<file path="src/rtl/tconv_chan_scheduler.sv">
// ============================================================================
// tconv_chan_scheduler
// ----------------------------------------------------------------------------
// Layer-level sequencer for the single-channel transposed-conv engine.
//
// The engine handles one (output channel, input channel) pair per pass. This
// block walks all CO x CI pairs, one engine pass each, with CI as the inner
// loop. It supplies the IFM, weight and OFM addresses for every pass. Only the
// last-CI pass of each output channel writes the OFM memory. Earlier passes
// accumulate inside the engine.
//
// Build option:
//   TCONV_SCHED_WDOG_EN  When defined, a per-pass cycle watchdog is built in.
//                        If a RUN state lasts WDOG_CYCLES cycles, err is set
//                        and the sequencer returns to IDLE without done.
//                        When undefined, RUN waits for conv_end indefinitely.
//
// Ports:
//   clk1            engine clock
//   rst             asynchronous reset, active high
//   start           layer start pulse; accepted only in IDLE
//   abort           synchronous abort; returns to IDLE next cycle, no done
//   busy            high in LAUNCH, RUN and NEXT
//   done            one-cycle pulse after the last pass
//   err             sticky error flag; cleared by rst or by an accepted start
//   conv_start      one-cycle start pulse to the engine
//   conv_ifm_read   engine consumed one IFM word
//   conv_wgt_read   engine consumed one weight word
//   conv_out_valid  engine produced one OFM word
//   conv_end        engine pass complete (pulse)
//   ifm_addr        IFM read address
//   wgt_addr        weight read address; linear over the whole layer
//   ofm_addr        OFM write address
//   ofm_we          OFM write strobe (out_valid during a last-CI pass)
//   ci_idx, co_idx  current input / output channel
//   last_ci         current pass is the last input channel
// ============================================================================
module tconv_chan_scheduler #(
    parameter int IFM_SIZE    = 64,
    parameter int KERNEL_SIZE = 5,
    parameter int STRIDE      = 1,
    parameter int PAD         = 2,
    parameter int CI          = 3,
    parameter int CO          = 8,
    parameter int OFM_SIZE    = (IFM_SIZE - 1) * STRIDE - 2 * PAD + KERNEL_SIZE,
    parameter int IFM_AW      = $clog2(CI * IFM_SIZE * IFM_SIZE),
    parameter int WGT_AW      = $clog2(CO * CI * KERNEL_SIZE * KERNEL_SIZE),
    parameter int OFM_AW      = $clog2(CO * OFM_SIZE * OFM_SIZE)
`ifdef TCONV_SCHED_WDOG_EN
    ,
    parameter int WDOG_CYCLES = 1 << 20
`endif
) (
    input  logic                       clk1,
    input  logic                       rst,
    input  logic                       start,
    input  logic                       abort,
    output logic                       busy,
    output logic                       done,
    output logic                       err,
    output logic                       conv_start,
    input  logic                       conv_ifm_read,
    input  logic                       conv_wgt_read,
    input  logic                       conv_out_valid,
    input  logic                       conv_end,
    output logic [IFM_AW-1:0]          ifm_addr,
    output logic [WGT_AW-1:0]          wgt_addr,
    output logic [OFM_AW-1:0]          ofm_addr,
    output logic                       ofm_we,
    output logic [$clog2(CI):0]        ci_idx,
    output logic [$clog2(CO):0]        co_idx,
    output logic                       last_ci
);

    localparam int CI_W  = $clog2(CI) + 1;
    localparam int CO_W  = $clog2(CO) + 1;
    // One spare bit so that an over-producing pass cannot wrap back to the
    // expected count. The counter also saturates.
    localparam int PIX_W = $clog2(OFM_SIZE * OFM_SIZE + 1) + 1;

    localparam logic [CI_W-1:0]   CI_LAST    = CI_W'(CI - 1);
    localparam logic [CO_W-1:0]   CO_LAST    = CO_W'(CO - 1);
    localparam logic [PIX_W-1:0]  PIX_TARGET = PIX_W'(OFM_SIZE * OFM_SIZE);
    localparam logic [PIX_W-1:0]  PIX_MAX    = '1;
    localparam logic [IFM_AW-1:0] IFM_PLANE  = IFM_AW'(IFM_SIZE * IFM_SIZE);
    localparam logic [OFM_AW-1:0] OFM_PLANE  = OFM_AW'(OFM_SIZE * OFM_SIZE);

    typedef enum logic [2:0] {
        ST_IDLE,
        ST_LAUNCH,
        ST_RUN,
        ST_NEXT,
        ST_DONE
    } state_t;

    state_t            state_reg;
    state_t            state_next;

    logic [CI_W-1:0]   ci_reg;
    logic [CO_W-1:0]   co_reg;
    logic [IFM_AW-1:0] ifm_addr_reg;
    logic [WGT_AW-1:0] wgt_addr_reg;
    logic [OFM_AW-1:0] ofm_addr_reg;
    logic [PIX_W-1:0]  pix_cnt_reg;
    logic              err_reg;

    logic              last_pair;
    logic              ofm_we_int;
    logic              wdog_hit;

`ifdef TCONV_SCHED_WDOG_EN
    localparam int               WDOG_W    = $clog2(WDOG_CYCLES + 1);
    localparam logic [WDOG_W-1:0] WDOG_LAST = WDOG_W'(WDOG_CYCLES - 1);

    logic [WDOG_W-1:0] wdog_cnt_reg;

    // The counter is 0 in the first RUN cycle. The hit therefore falls on the
    // WDOG_CYCLES-th RUN cycle.
    assign wdog_hit = (state_reg == ST_RUN) && (wdog_cnt_reg == WDOG_LAST);
`else
    assign wdog_hit = 1'b0;
`endif

    assign last_pair  = (ci_reg == CI_LAST) && (co_reg == CO_LAST);
    assign ofm_we_int = conv_out_valid && (ci_reg == CI_LAST) && (state_reg == ST_RUN);

    // ------------------------------------------------------------------
    // Next-state logic
    // ------------------------------------------------------------------
    always_comb begin
        state_next = state_reg;
        case (state_reg)
            ST_IDLE:   if (start) state_next = ST_LAUNCH;
            ST_LAUNCH: state_next = ST_RUN;
            ST_RUN: begin
                // A pass that ends on the watchdog's last cycle counts as
                // completed.
                if (conv_end)      state_next = ST_NEXT;
                else if (wdog_hit) state_next = ST_IDLE;
            end
            ST_NEXT:   state_next = last_pair ? ST_DONE : ST_LAUNCH;
            ST_DONE:   state_next = ST_IDLE;
            default:   state_next = ST_IDLE;
        endcase
        if (abort) state_next = ST_IDLE;
    end

    always_ff @(posedge clk1 or posedge rst) begin
        if (rst) state_reg <= ST_IDLE;
        else     state_reg <= state_next;
    end

    // ------------------------------------------------------------------
    // Channel indices, address generators, pixel counter, error flag.
    // Abort freezes every counter, so the values at the abort stay readable.
    // ------------------------------------------------------------------
    always_ff @(posedge clk1 or posedge rst) begin
        if (rst) begin
            ci_reg       <= '0;
            co_reg       <= '0;
            ifm_addr_reg <= '0;
            wgt_addr_reg <= '0;
            ofm_addr_reg <= '0;
            pix_cnt_reg  <= '0;
            err_reg      <= 1'b0;
        end else if (!abort) begin
            case (state_reg)
                ST_IDLE: begin
                    if (start) begin
                        ci_reg       <= '0;
                        co_reg       <= '0;
                        wgt_addr_reg <= '0;
                        pix_cnt_reg  <= '0;
                        err_reg      <= 1'b0;
                    end
                end
                ST_LAUNCH: begin
                    // Each channel has its own contiguous plane in the IFM
                    // and OFM memories.
                    ifm_addr_reg <= IFM_AW'(ci_reg) * IFM_PLANE;
                    ofm_addr_reg <= OFM_AW'(co_reg) * OFM_PLANE;
                    pix_cnt_reg  <= '0;
                end
                ST_RUN: begin
                    if (conv_ifm_read) ifm_addr_reg <= ifm_addr_reg + 1'b1;
                    if (conv_wgt_read) wgt_addr_reg <= wgt_addr_reg + 1'b1;
                    if (conv_out_valid && (pix_cnt_reg != PIX_MAX))
                        pix_cnt_reg <= pix_cnt_reg + 1'b1;
                    if (ofm_we_int) ofm_addr_reg <= ofm_addr_reg + 1'b1;
                    if (wdog_hit && !conv_end) err_reg <= 1'b1;
                end
                ST_NEXT: begin
                    // A short or long pass is flagged, but the layer still
                    // continues.
                    if (pix_cnt_reg != PIX_TARGET) err_reg <= 1'b1;
                    if (ci_reg == CI_LAST) begin
                        ci_reg <= '0;
                        co_reg <= co_reg + 1'b1;
                    end else begin
                        ci_reg <= ci_reg + 1'b1;
                    end
                end
                default: ;
            endcase
        end
    end

`ifdef TCONV_SCHED_WDOG_EN
    always_ff @(posedge clk1 or posedge rst) begin
        if (rst) begin
            wdog_cnt_reg <= '0;
        end else if (state_reg == ST_LAUNCH) begin
            wdog_cnt_reg <= '0;
        end else if ((state_reg == ST_RUN) && (wdog_cnt_reg != WDOG_LAST)) begin
            wdog_cnt_reg <= wdog_cnt_reg + 1'b1;
        end
    end
`endif

    // ------------------------------------------------------------------
    // Outputs
    // ------------------------------------------------------------------
    assign busy       = (state_reg == ST_LAUNCH) || (state_reg == ST_RUN) ||
                        (state_reg == ST_NEXT);
    assign done       = (state_reg == ST_DONE);
    assign conv_start = (state_reg == ST_LAUNCH);
    assign err        = err_reg;
    assign ifm_addr   = ifm_addr_reg;
    assign wgt_addr   = wgt_addr_reg;
    assign ofm_addr   = ofm_addr_reg;
    assign ofm_we     = ofm_we_int;
    assign ci_idx     = ci_reg;
    assign co_idx     = co_reg;
    assign last_ci    = (ci_reg == CI_LAST);

endmodule

</file>
<file path="config.mk">
export PLATFORM = asap7
export DESIGN_NAME = tconv_chan_scheduler
export DESIGN_NICKNAME = d
export VERILOG_FILES = /design/src/rtl/tconv_chan_scheduler.sv
export SDC_FILE = /design/constraint.sdc
export NUM_CORES = 1
export LEC_CHECK = 0
export BUFFER_PORTS_ARGS = -buffer_cell BUFx2_ASAP7_75t_R
export CORE_ASPECT_RATIO = 1.75
export CORE_MARGIN = 3
export CORE_UTILIZATION = 53
export CORNER = WC
export DETAILED_ROUTE_END_ITERATION = 7
export MAX_ROUTING_LAYER = M5
export PLACE_DENSITY = 0.78
export REMOVE_ABC_BUFFERS = 1
export SYNTH_ARGS = -nofsm -noshare
export SYNTH_HDL_FRONTEND = slang
export SYNTH_SLANG_ARGS = --single-unit
</file>
<file path="constraint.sdc">
# times in ps, capacitances in fF
create_clock -name clk1 -period 440 [get_ports clk1]
set_input_delay 66 -clock clk1 [delete_from_list [all_inputs] [get_ports clk1]]
set_output_delay 66 -clock clk1 [all_outputs]
set_load 1 [all_outputs]
</file>
==> results.yml, run 1 <==
min_path:
  worstHoldPathType: "input pin to flop"
  min_path_cells: 3
  hp-start: "abort"
  min_to: "ci_idx[0]$_DFFE_PP0P_"
finish:
  multi_input_area_um2: 27.31
  largest_reg_flops: 15
  antenna_cells: 0
  fin_cells: 705
  ff_latch_area_um2: 24.26
  syn_to_final_growth_pct: 28.94
  drive_gt1_share_pct: 39.70
  layout.nets: 610
  fillers: 570
  design_area_um2: 72.62
floorplan:
  core_um2: 102.2
  die_w_um: 13.79
  io_pins: 60
  start_util_pct: 55.13
  row_count: 49
  die-height_um: 19.64
  dieArea_um2: 270.8
logic_synthesis:
  syn_avg_cell_area_um2: 0.1338
  ys_warn_count: 1
  yosys_register_bits: 64
  netlist-cell-type-count: 34
  syn_area_um2: 56.32
  synth_cells: 421
  synth-seq-area-share_pct: 43.08
power_and_ir_drop:
  power_density_nw_per_um2: 5300
  p_total_mw: 0.3849
  peakVddDrop_uv: 1648
  power.leakage_nw: 856.8
routing:
  wl_m3_um: 772
  drt_iter0_markers: 106
  drc_errors: 0
  vias: 4482
  drt_wl_total_mm: 1.345
  firstDrtPassIters: 3
  avgViaCountPerCell: 6.357
  wl_m4_um: 129
  routedWlPerCell_um: 1.908
  postRouteAntennaNets: 0
  wl_m2_um: 406
sta:
  rsz0062_at_grt: "yes"
  fmax_mhz: 2278
  setup_viol: 0
  slew_headroom_pct: 53.99
  fin_crit_sh_pct: 99.78
  min_period_ps: 439.0
  fin_ws_ps: 0.9635
  drv_slew: 0
  finClkSkew_ps: 6.554
  timing.hold.ws_ps: 16.99
  tightestPinTransition_ps: 147.2
  finalHoldViolCount: 0
setup_path:
  cp.required_ps: 500
  ff2ff_setup_slack_ps: 1
  cp_max_fo: 6
  slowest_stage: "DFFASRHQNx1"
  rr_startpoint: "state_reg[1]$_DFFE_PP0P_"
  r2r-end: "ofm_addr[8]$_DFFE_PP0P_"
  crit_path_start_kind: "flop"
  slowest_delay_ps: 124
  cp_cell_sequence: "BUFx3, OR3x1, BUFx6f, OA211x2, XNOR2x2, AND2x2"
  crit_arrival_ps: 499
  worstSetupPathType: "flop to flop"
  ff2ff_path_depth: 6
  end_kind: "flop"
global_route:
  grt_pass1_wl_mm: 2.110
  grtUsageTotal_pct: 7.723
  grt_max_degree: 35
  grt_pass1_vias: 4288
  overflow: 0
placed_design:
  io_buffers: 59
  dp_cells: 673
  post_dp_cell_area_um2: 68.82
  place.gp.congestion: 0.6309
  pre_cts_ws_ps: 9.123
  hpwl_mm: 1.079
clock_tree:
  cts_inserted_buffers: 9
  cts_tree: "done"
  cts.clk_slew.worst_paths_ps: 31
  clk_latency_ps: 91
  clk_path_buf_depth: 2
  htree_levels: 3
  cts_root_buf: "BUFx4"
  clkSinkCount: 64
flow_run:
  drv_cap: 0
status:
  status: "finished, final reports clean"
## synthesized netlist by cell type, drive strengths merged
| library cell | instances | area share [%] |
|---|---|---|
| INV | 73 | 5.7 |
| DFFASRHQN | 64 | 43 |
| AND3 | 35 | 5.5 |
| AND2 | 26 | 4.0 |
| BUF | 23 | 3.4 |
| OR3 | 23 | 3.6 |
| AO21 | 22 | 3.4 |
| NOR2 | 19 | 3.0 |
| OA21 | 17 | 3.1 |
| OAI21 | 15 | 3.1 |
| OR4 | 15 | 2.7 |
| OA211 | 13 | 2.7 |
| AO221 | 11 | 3.1 |
| NAND2 | 11 | 1.7 |
| AND4 | 9 | 1.7 |
| AOI21 | 9 | 1.9 |
| XNOR2 | 8 | 2.3 |
| OR2 | 7 | 1.1 |
| AND5 | 5 | 1.0 |
| OR5 | 4 | 0.83 |
| AO22 | 2 | 0.47 |
| AO31 | 2 | 0.83 |
| AO32 | 2 | 0.41 |
| AOI211 | 2 | 0.62 |
| AOI22 | 1 | 0.26 |
| OAI22 | 1 | 0.26 |
| TIEHI | 1 | 0.078 |
| XOR2 | 1 | 0.28 |
## through the flow
stage	setup TNS, ps	utilization (%)
after floorplan	-948.5	-
after global placement	0	67.36
after detailed placement	0	67.36
after CTS	-1.317	69.56
after global routing	-23.23	71.09
final	0	71.09
## worst max path at each step
stage                                         from                      end  slack [ps]  depth (start not counted)
after floorplan           state_reg[0]$_DFFE_PP0P_  ofm_addr[4]$_DFFE_PP0P_         -45                          5
after global placement    state_reg[1]$_DFFE_PP0P_  ofm_addr[8]$_DFFE_PP0P_          15                          6
after detailed placement  state_reg[0]$_DFFE_PP0P_  ofm_addr[6]$_DFFE_PP0P_           9                          6
after CTS                 state_reg[1]$_DFFE_PP0P_                     busy          -1                          5
after global routing      state_reg[1]$_DFFE_PP0P_  ofm_addr[8]$_DFFE_PP0P_          -8                          6
final                     state_reg[1]$_DFFE_PP0P_  ofm_addr[8]$_DFFE_PP0P_           1                          6
## critical path: cells and delay by family (launching register included)
family                    cells  cell delay, ps
and+or+nand+nor               2              89
buffers and inverters         2              87
xor gates and xnor gates      1              48
AOI/OAI and AO/OA             1              61
DFF                           1             124
## layout by cell type (no fill, tap or decap), types with 2 or more instances in the layout
| cell type | n |
|---|---|
| AND5x1 | 5 |
| AND4x1 | 8 |
| AO21x1 | 22 |
| OA21x2 | 17 |
| OR4x1 | 15 |
| OAI21x1 | 15 |
| TIEHIx1 | 64 |
| AO31x2 | 2 |
| AOI21x1 | 9 |
| OR5x1 | 3 |
| AND3x2 | 3 |
| BUFx2 | 114 |
| BUFx3 | 9 |
| AO221x2 | 8 |
| BUFx4 | 9 |
| AND2x2 | 24 |
| INVx1 | 68 |
| AO32x1 | 2 |
| BUFx6f | 8 |
| INVx2 | 3 |
| OA211x2 | 13 |
| NOR2x1 | 19 |
| AO22x1 | 2 |
| AO221x1 | 3 |
| AOI211x1 | 2 |
| OR3x1 | 23 |
| INVx3 | 3 |
| AND3x1 | 30 |
| OR2x2 | 7 |
| XNOR2x2 | 8 |
| BUFx10 | 3 |
| NAND2x1 | 10 |
| AND2x4 | 2 |
| AND3x4 | 2 |
| DFFASRHQNx1 | 64 |
## power by group
part	switching, mW	internal, mW
clock	0.0469	0.0568
combinational	0.0791	0.0761
sequential	0.0149	0.110
## cell families after synthesis
kind of cell	Yosys count	synth area share (%)
AOI/OAI and AO/OA	97	20.06
xor gates and xnor gates	9	2.563
and+or+nand+nor	154	25.06
other	1	0.07766
DFF	64	43.08
buffers and inverters	96	9.164
## cell type report
| type | count | share of cell area, % |
|---|---|---|
| Clock buffer | 15 | 2.409 |
| Sequential cell | 64 | 33.41 |
| Inverter | 73 | 4.537 |
| Tie cell | 64 | 3.855 |
| Clock inverter | 1 | 0.1004 |
| Timing Repair Buffer | 130 | 14.15 |
| Multi-Input combinational cell | 260 | 37.60 |
| Tap cell | 98 | 3.935 |
## what timing repair did
| item | 4_1_cts | 5_1_grt |
|---|---|---|
| setup buffers | 3 | 11 |
| hold buffers | 0 | 1 |
| endpoints found under the setup margin | 1 | 27 |
| gates resized for setup | 4 | 23 |
| pin swaps | 0 | 8 |
| gates cloned | 0 | 1 |
| hold endpoints to repair | 0 | 1 |
## routing by layer
metal	vias to the layer above	part of all wire [%]	global-route usage, %
M5	0	2.8	1.358
M3	238	57	14.07
M1	1744	-	-
M7	-	0	-
M6	0	0	-
M2	2453	30	10.28
M4	47	9.6	2.695
Note: power is estimated with default switching activity, not from simulation.
==> inputs of run 2 (changes only) <==
--- a/config.mk
+++ b/config.mk
@@ -12,7 +12,7 @@
 export CORNER = WC
 export DETAILED_ROUTE_END_ITERATION = 7
 export MAX_ROUTING_LAYER = M5
-export PLACE_DENSITY = 0.78
+export PLACE_DENSITY = 0.79
 export REMOVE_ABC_BUFFERS = 1
 export SYNTH_ARGS = -nofsm -noshare
 export SYNTH_HDL_FRONTEND = slang
==> run 2 against run 1 <==
Effect of this change: cell count fell by 0.99%; combinational power decreased by 4%; critical path depth stayed put; setup slack better by 4.0 ps; first-iteration DRC count is 12% higher; non-clock buffer count fell by 5; via count is 0.51% higher; count of clock-buffer cells in the layout down 1; power fell by 4.3%; fmax rose by 0.92%; sequential cell count is the same; clock skew rose by 0.32 ps.
==> results.yml, run 2 (synthesis results as in run 1) <==
finish:
  drive_gt1_share_pct: 38.33
  largest_reg_flops: 15
  antenna_cells: 0
  design_area_um2: 71.43
  final_util_pct: 69.92
  final_cell_mix: "BUFx2 (112), INVx1 (68), DFFASRHQNx1 (64), TIEHIx1 (64), AND3x1 (33)"
  syn_to_final_growth_pct: 26.82
  fillers: 581
  layout.nets: 605
  final_common_cell: "BUFx2"
setup_path:
  cp.required_ps: 499
  r2r-end: "wgt_addr[3]$_DFFE_PP0P_"
  worstSetupPathType: "flop to flop"
  crit_arrival_ps: 494
  ff2ff_path_depth: 6
  ff2ff_setup_slack_ps: 5
  crit_path_start_kind: "flop"
  rr_startpoint: "state_reg[1]$_DFFE_PP0P_"
  cp_max_fo: 9
  end_kind: "flop"
floorplan:
  io_pins: 60
  start_util_pct: 55.13
  die_w_um: 13.79
  dieArea_um2: 270.8
  die-height_um: 19.64
  core_um2: 102.2
  row_count: 49
sta:
  rsz0062_at_grt: "yes"
  min_period_ps: 435.0
  tightestPinTransition_ps: 159.4
  setup-tns-final_ps: 0
  fin_crit_sh_pct: 98.87
  finClkSkew_ps: 6.872
  drv_slew: 0
  setup_viol: 0
  fin_ws_ps: 4.969
  fmax_mhz: 2299
  slew_headroom_pct: 50.18
  finalHoldViolCount: 0
flow_run:
  drv_cap: 0
power_and_ir_drop:
  p_total_mw: 0.3683
  power.leakage_nw: 825.1
  peakVddDrop_uv: 1707
  power_density_nw_per_um2: 5156
clock_tree:
  clkSinkCount: 64
  clk_latency_ps: 89
  clk_path_buf_depth: 2
  cts_root_buf: "BUFx4"
  cts_tree: "done"
  htree_levels: 3
  cts_inserted_buffers: 9
  cts.clk_slew.worst_paths_ps: 32
routing:
  firstDrtPassIters: 4
  vias: 4505
  drt_wl_total_mm: 1.326
  drc_errors: 0
  postRouteAntennaNets: 0
  avgViaCountPerCell: 6.454
  routedWlPerCell_um: 1.900
  drt_iter0_markers: 119
placed_design:
  place.gp.congestion: 0.6159
  pre_cts_ws_ps: 4.729
  io_buffers: 59
  hpwl_mm: 1.058
  post_dp_cell_area_um2: 68.69
global_route:
  grt_pass1_vias: 4180
  overflow: 0
  grtUsageTotal_pct: 7.610
  grt_pass1_wl_mm: 2.084
  grt_max_degree: 35
status:
  status: "finished, final reports clean"
min_path:
  worstHoldPathType: "input pin to asynchronous set/reset pin"
run 2: final cells by class:
class | instances | area [um^2] | area share (%)
Timing Repair Buffer | 125 | 9.652 | 13.51
Clock buffer | 14 | 1.589 | 2.225
Inverter | 73 | 3.281 | 4.593
Multi-Input combinational cell | 260 | 26.99 | 37.78
Tie cell | 64 | 2.799 | 3.919
Sequential cell | 64 | 24.26 | 33.97
Tap cell | 98 | 2.858 | 4.001
run 2: per-layer routing:
| layer | wire, um | share of wire [%] | GRT usage, % |
|---|---|---|---|
| M2 | 410 | 31 | 10.37 |
| M3 | 741 | 56 | 13.45 |
| M4 | 131 | 9.9 | 2.479 |
| M5 | 43 | 3.2 | 1.796 |
| M6 | 0 | 0 | - |
| M7 | 0 | 0 | - |
run 2: worst max-delay path by stage:
| stage | depth (start not counted) | slack [ps] | endpoint | startpoint |
|---|---|---|---|---|
| floorplan | 5 | -45 | ofm_addr[4]$_DFFE_PP0P_ | state_reg[0]$_DFFE_PP0P_ |
| global placement | 7 | 6 | ofm_addr[11]$_DFFE_PP0P_ | state_reg[1]$_DFFE_PP0P_ |
| detailed placement | 7 | 5 | ofm_addr[11]$_DFFE_PP0P_ | state_reg[1]$_DFFE_PP0P_ |
| CTS | 4 | 0.9 | ofm_we | state_reg[0]$_DFFE_PP0P_ |
| global route | 5 | -5 | busy | state_reg[0]$_DFFE_PP0P_ |
| finish | 6 | 5 | wgt_addr[3]$_DFFE_PP0P_ | state_reg[1]$_DFFE_PP0P_ |
run 2: critical path, cell delays in order, from the launching register on:
cell	delay (ps)
DFFASRHQNx1	98
BUFx6f	41
BUFx3	33
OA21x2	39
OR5x2	110
XNOR2x2	53
AND2x2	28
run 2: where the power goes:
group / total (mW) / switching [mW] / internal, mW
clock: 0.0942 / 0.0442 / 0.0500
sequential: 0.124 / 0.0137 / 0.110
combinational: 0.150 / 0.0775 / 0.0718
total: 0.368 / 0.135 / 0.232
run 2: what timing repair did:
action,in CTS,in global routing
setup buffers,4,7
resized for setup,4,7
hold buffers,0,0
pin swaps,0,2
endpoints found under the setup margin,2,13
run 2: through the flow:
| stage | instances | hold slack (ps) |
|---|---|---|
| after floorplan | 461 | 81.28 |
| after global placement | 673 | 85.89 |
| after detailed placement | 673 | 85.68 |
| after CTS | 691 | 11.78 |
| after global routing | 698 | 10.62 |
| final | 698 | 12.22 |
==> inputs of run 3 (changes only) <==
--- a/config.mk
+++ b/config.mk
@@ -5,10 +5,11 @@
 export SDC_FILE = /design/constraint.sdc
 export NUM_CORES = 1
 export LEC_CHECK = 0
+export ABC_AREA = 1
 export BUFFER_PORTS_ARGS = -buffer_cell BUFx2_ASAP7_75t_R
 export CORE_ASPECT_RATIO = 1.75
 export CORE_MARGIN = 3
-export CORE_UTILIZATION = 53
+export CORE_UTILIZATION = 54
 export CORNER = WC
 export DETAILED_ROUTE_END_ITERATION = 7
 export MAX_ROUTING_LAYER = M5
==> run 3 against run 2 <==
Effect of this change: synthesized cell count rose by 22%; non-clock buffer count fell by 17; critical path depth fell by 1; setup slack improved by 2.1 ps; highest routed layer unchanged; first-iteration DRC count fell by 48%.
==> results.yml, run 3 <==
logic_synthesis:
  ys_warn_count: 1
  synth-seq-area-share_pct: 37.53
  yosys_register_bits: 64
  syn_area_um2: 64.65
  yosys.area.top_type: "DFFASRHQNx1"
  syn_avg_cell_area_um2: 0.1263
  synth_cells: 512
  async_flop_share_pct: 100.0
  synth_area_leaders: "DFFASRHQNx1 (38%), OAI21x1 (12%), NOR2x1 (9.5%)"
  synth_top_cell_area_share_pct: 37.53
  synth_ff_type: "DFFASRHQNx1"
  ys_top_cells_by_count: "INVx1 (83), NOR2x1 (70), OAI21x1 (69), NAND2x1 (67), DFFASRHQNx1 (64)"
  netlist-cell-type-count: 30
  synthMostInstantiatedCell: "INVx1"
clock_tree:
  cts_inserted_buffers: 9
  clkSinkCount: 64
  cts_tree: "done"
  htree_levels: 3
  clk_path_buf_depth: 2
  cts_root_buf: "BUFx4"
  cts.clk_slew.worst_paths_ps: 32
  clk_latency_ps: 91
floorplan:
  core_um2: 115.2
  row_count: 52
  start_util_pct: 56.10
  io_pins: 60
  die_w_um: 14.27
  dieArea_um2: 292.2
  die-height_um: 20.47
sta:
  setup_viol: 0
  finalHoldViolCount: 0
  fin_ws_ps: 7.047
  rsz0062_at_grt: "yes"
  slew_headroom_pct: 42.16
  drv_slew: 0
  fin_crit_sh_pct: 98.40
  tightestPinTransition_ps: 185.1
  timing.hold.ws_ps: 11.25
  fmax_mhz: 2310
  finClkSkew_ps: 6.091
  min_period_ps: 433.0
global_route:
  grt_max_degree: 38
  overflow: 0
  grt_pass1_wl_mm: 2.234
  grt_pass1_vias: 4618
  grtUsageTotal_pct: 7.587
setup_path:
  cp.required_ps: 374
  crit_path_start_kind: "flop"
  crit_arrival_ps: 367
  end_kind: "primary output"
  cp_cell_sequence: "NAND2x1, NOR2x2, BUFx12f, AND3x1, BUFx3"
  cp_max_fo: 15
  path_delay_family: "simple AND/OR/NAND/NOR gates"
  path_buf_inv: 2
  slowest_stage: "DFFASRHQNx1"
  worstSetupPathType: "flop to primary output"
  slowest_delay_ps: 102
routing:
  routedWlPerCell_um: 1.772
  firstDrtPassIters: 4
  postRouteAntennaNets: 0
  drc_errors: 0
  avgViaCountPerCell: 6.041
  wl_m4_um: 107
  drt_wl_total_mm: 1.398
  wl_m3_um: 775
  wl_m2_um: 469
  vias: 4766
  drt_iter0_markers: 62
finish:
  drive_gt1_share_pct: 25.26
  fillers: 647
  layout.nets: 688
  final_util_pct: 69.41
  final_cell_mix: "BUFx2 (92), INVx1 (80), OAI21x1 (69), NOR2x1 (68), NAND2x1 (67)"
  final_common_cell: "BUFx2"
  fin_cells: 789
  syn_to_final_growth_pct: 23.73
  antenna_cells: 0
  largest_reg_flops: 15
power_and_ir_drop:
  p_total_mw: 0.3206
  peakVddDrop_uv: 1485
  power.leakage_nw: 917.2
  power_density_nw_per_um2: 4008
min_path:
  worstHoldPathType: "input pin to asynchronous set/reset pin"
placed_design:
  pre_cts_ws_ps: 0.3355
  hpwl_mm: 1.119
  dp_cells: 764
  place.gp.congestion: 0.6077
  io_buffers: 59
status:
  status: "finished, final reports clean"
flow_run:
  drv_cap: 0
run 3: cell count changes after synthesis, moves of 9 or more:
| cell | previous run | this run |
|---|---|---|
| OR3x1 | 23 | 9 |
| OA211x2 | 13 | 0 |
| AND2x2 | 26 | 14 |
| AND3x1 | 34 | 20 |
| OAI21x1 | 15 | 69 |
| OA21x2 | 17 | 7 |
| NAND2x1 | 11 | 67 |
| OR4x1 | 15 | 2 |
| INVx1 | 71 | 83 |
| AO21x1 | 22 | 31 |
| AOI21x1 | 9 | 22 |
| NOR2x1 | 19 | 70 |
run 3: cell families (layout without fill, tap and decap cells):
group / Yosys count / after routing / synth area share (%)
and+or+nand+nor: 204 / 204 / 29.36
AOI/OAI and AO/OA: 132 / 132 / 22.53
buffers and inverters: 103 / 213 / 8.525
DFF: 64 / 64 / 37.53
xor gates and xnor gates: 8 / 8 / 1.985
other: 1 / 64 / 0.06766
run 3: path summary, 6_finish.rpt:
check | start | endpoint | slack, ps | depth (start not counted)
min in group clk1 | abort | state_reg[1]$_DFFE_PP0P_ | 27 | 3
hold reg to reg | ofm_addr[13]$_DFFE_PP0P_ | ofm_addr[13]$_DFFE_PP0P_ | 81 | 1
setup / recovery | state_reg[0]$_DFFE_PP0P_ | ofm_we | 7 | 5
setup reg to reg | pix_cnt_reg[2]$_DFFE_PP0P_ | pix_cnt_reg[10]$_DFFE_PP0P_ | 16 | 8
hold / removal | rst | ifm_addr[1]$_DFFE_PP0P_ | 11 | 2
max in group asynchronous | rst | pix_cnt_reg[3]$_DFFE_PP0P_ | 280 | 3
run 3: timing repair:
item / 4_1_cts / 5_1_grt
pin swaps: 4 / 6
setup buffers: 7 / 1
endpoints found under the setup margin: 7 / 35
resized for setup: 7 / 7
hold buffers: 0 / 1
endpoints found under the hold margin: 0 / 1
run 3: worst reg2reg max path: cells and delay by family, from the launching register on:
kind	cells	stage delay, ps
buffers and inverters	2	75
AOI/OAI and AO/OA	3	82
and+or+nand+nor	3	128
DFF	1	107
run 3: stage by stage:
stage,TNS [ps],cell area [um^2]
2_1_floorplan,-4143,65.96
6_report,0,79.99
5_1_grt,-10.88,79.99
4_1_cts,0,79.52
3_3_place_gp,0,76.68
3_5_place_dp,0,76.68
run 3: power breakdown:
part / internal [mW] / switching (mW) / total, mW
clock: 0.0623 / 0.0479 / 0.110
combinational: 0.0421 / 0.0637 / 0.106
sequential: 0.0947 / 0.00905 / 0.104
run 3: layout make-up:
| type | instances | area (um^2) | share of cell area [%] |
|---|---|---|---|
| sequential | 64 | 24.26 | 30.33 |
| multi-input combinational | 344 | 35.09 | 43.88 |
| tap | 104 | 3.033 | 3.791 |
| inverter | 89 | 4.155 | 5.195 |
| tie | 64 | 2.799 | 3.500 |
| clock inverter | 1 | 0.07290 | 0.09114 |
| timing repair buffer | 108 | 8.675 | 10.85 |
| clock buffer | 15 | 1.895 | 2.370 |
run 3: routing by layer:
layer	global-route usage (%)	vias to the layer above	share of wire (%)
M7	-	-	0
M6	-	0	0
M5	1.584	0	3.3
M4	2.046	42	7.7
M3	13.60	208	55
M2	10.74	2619	34
M1	-	1897	-
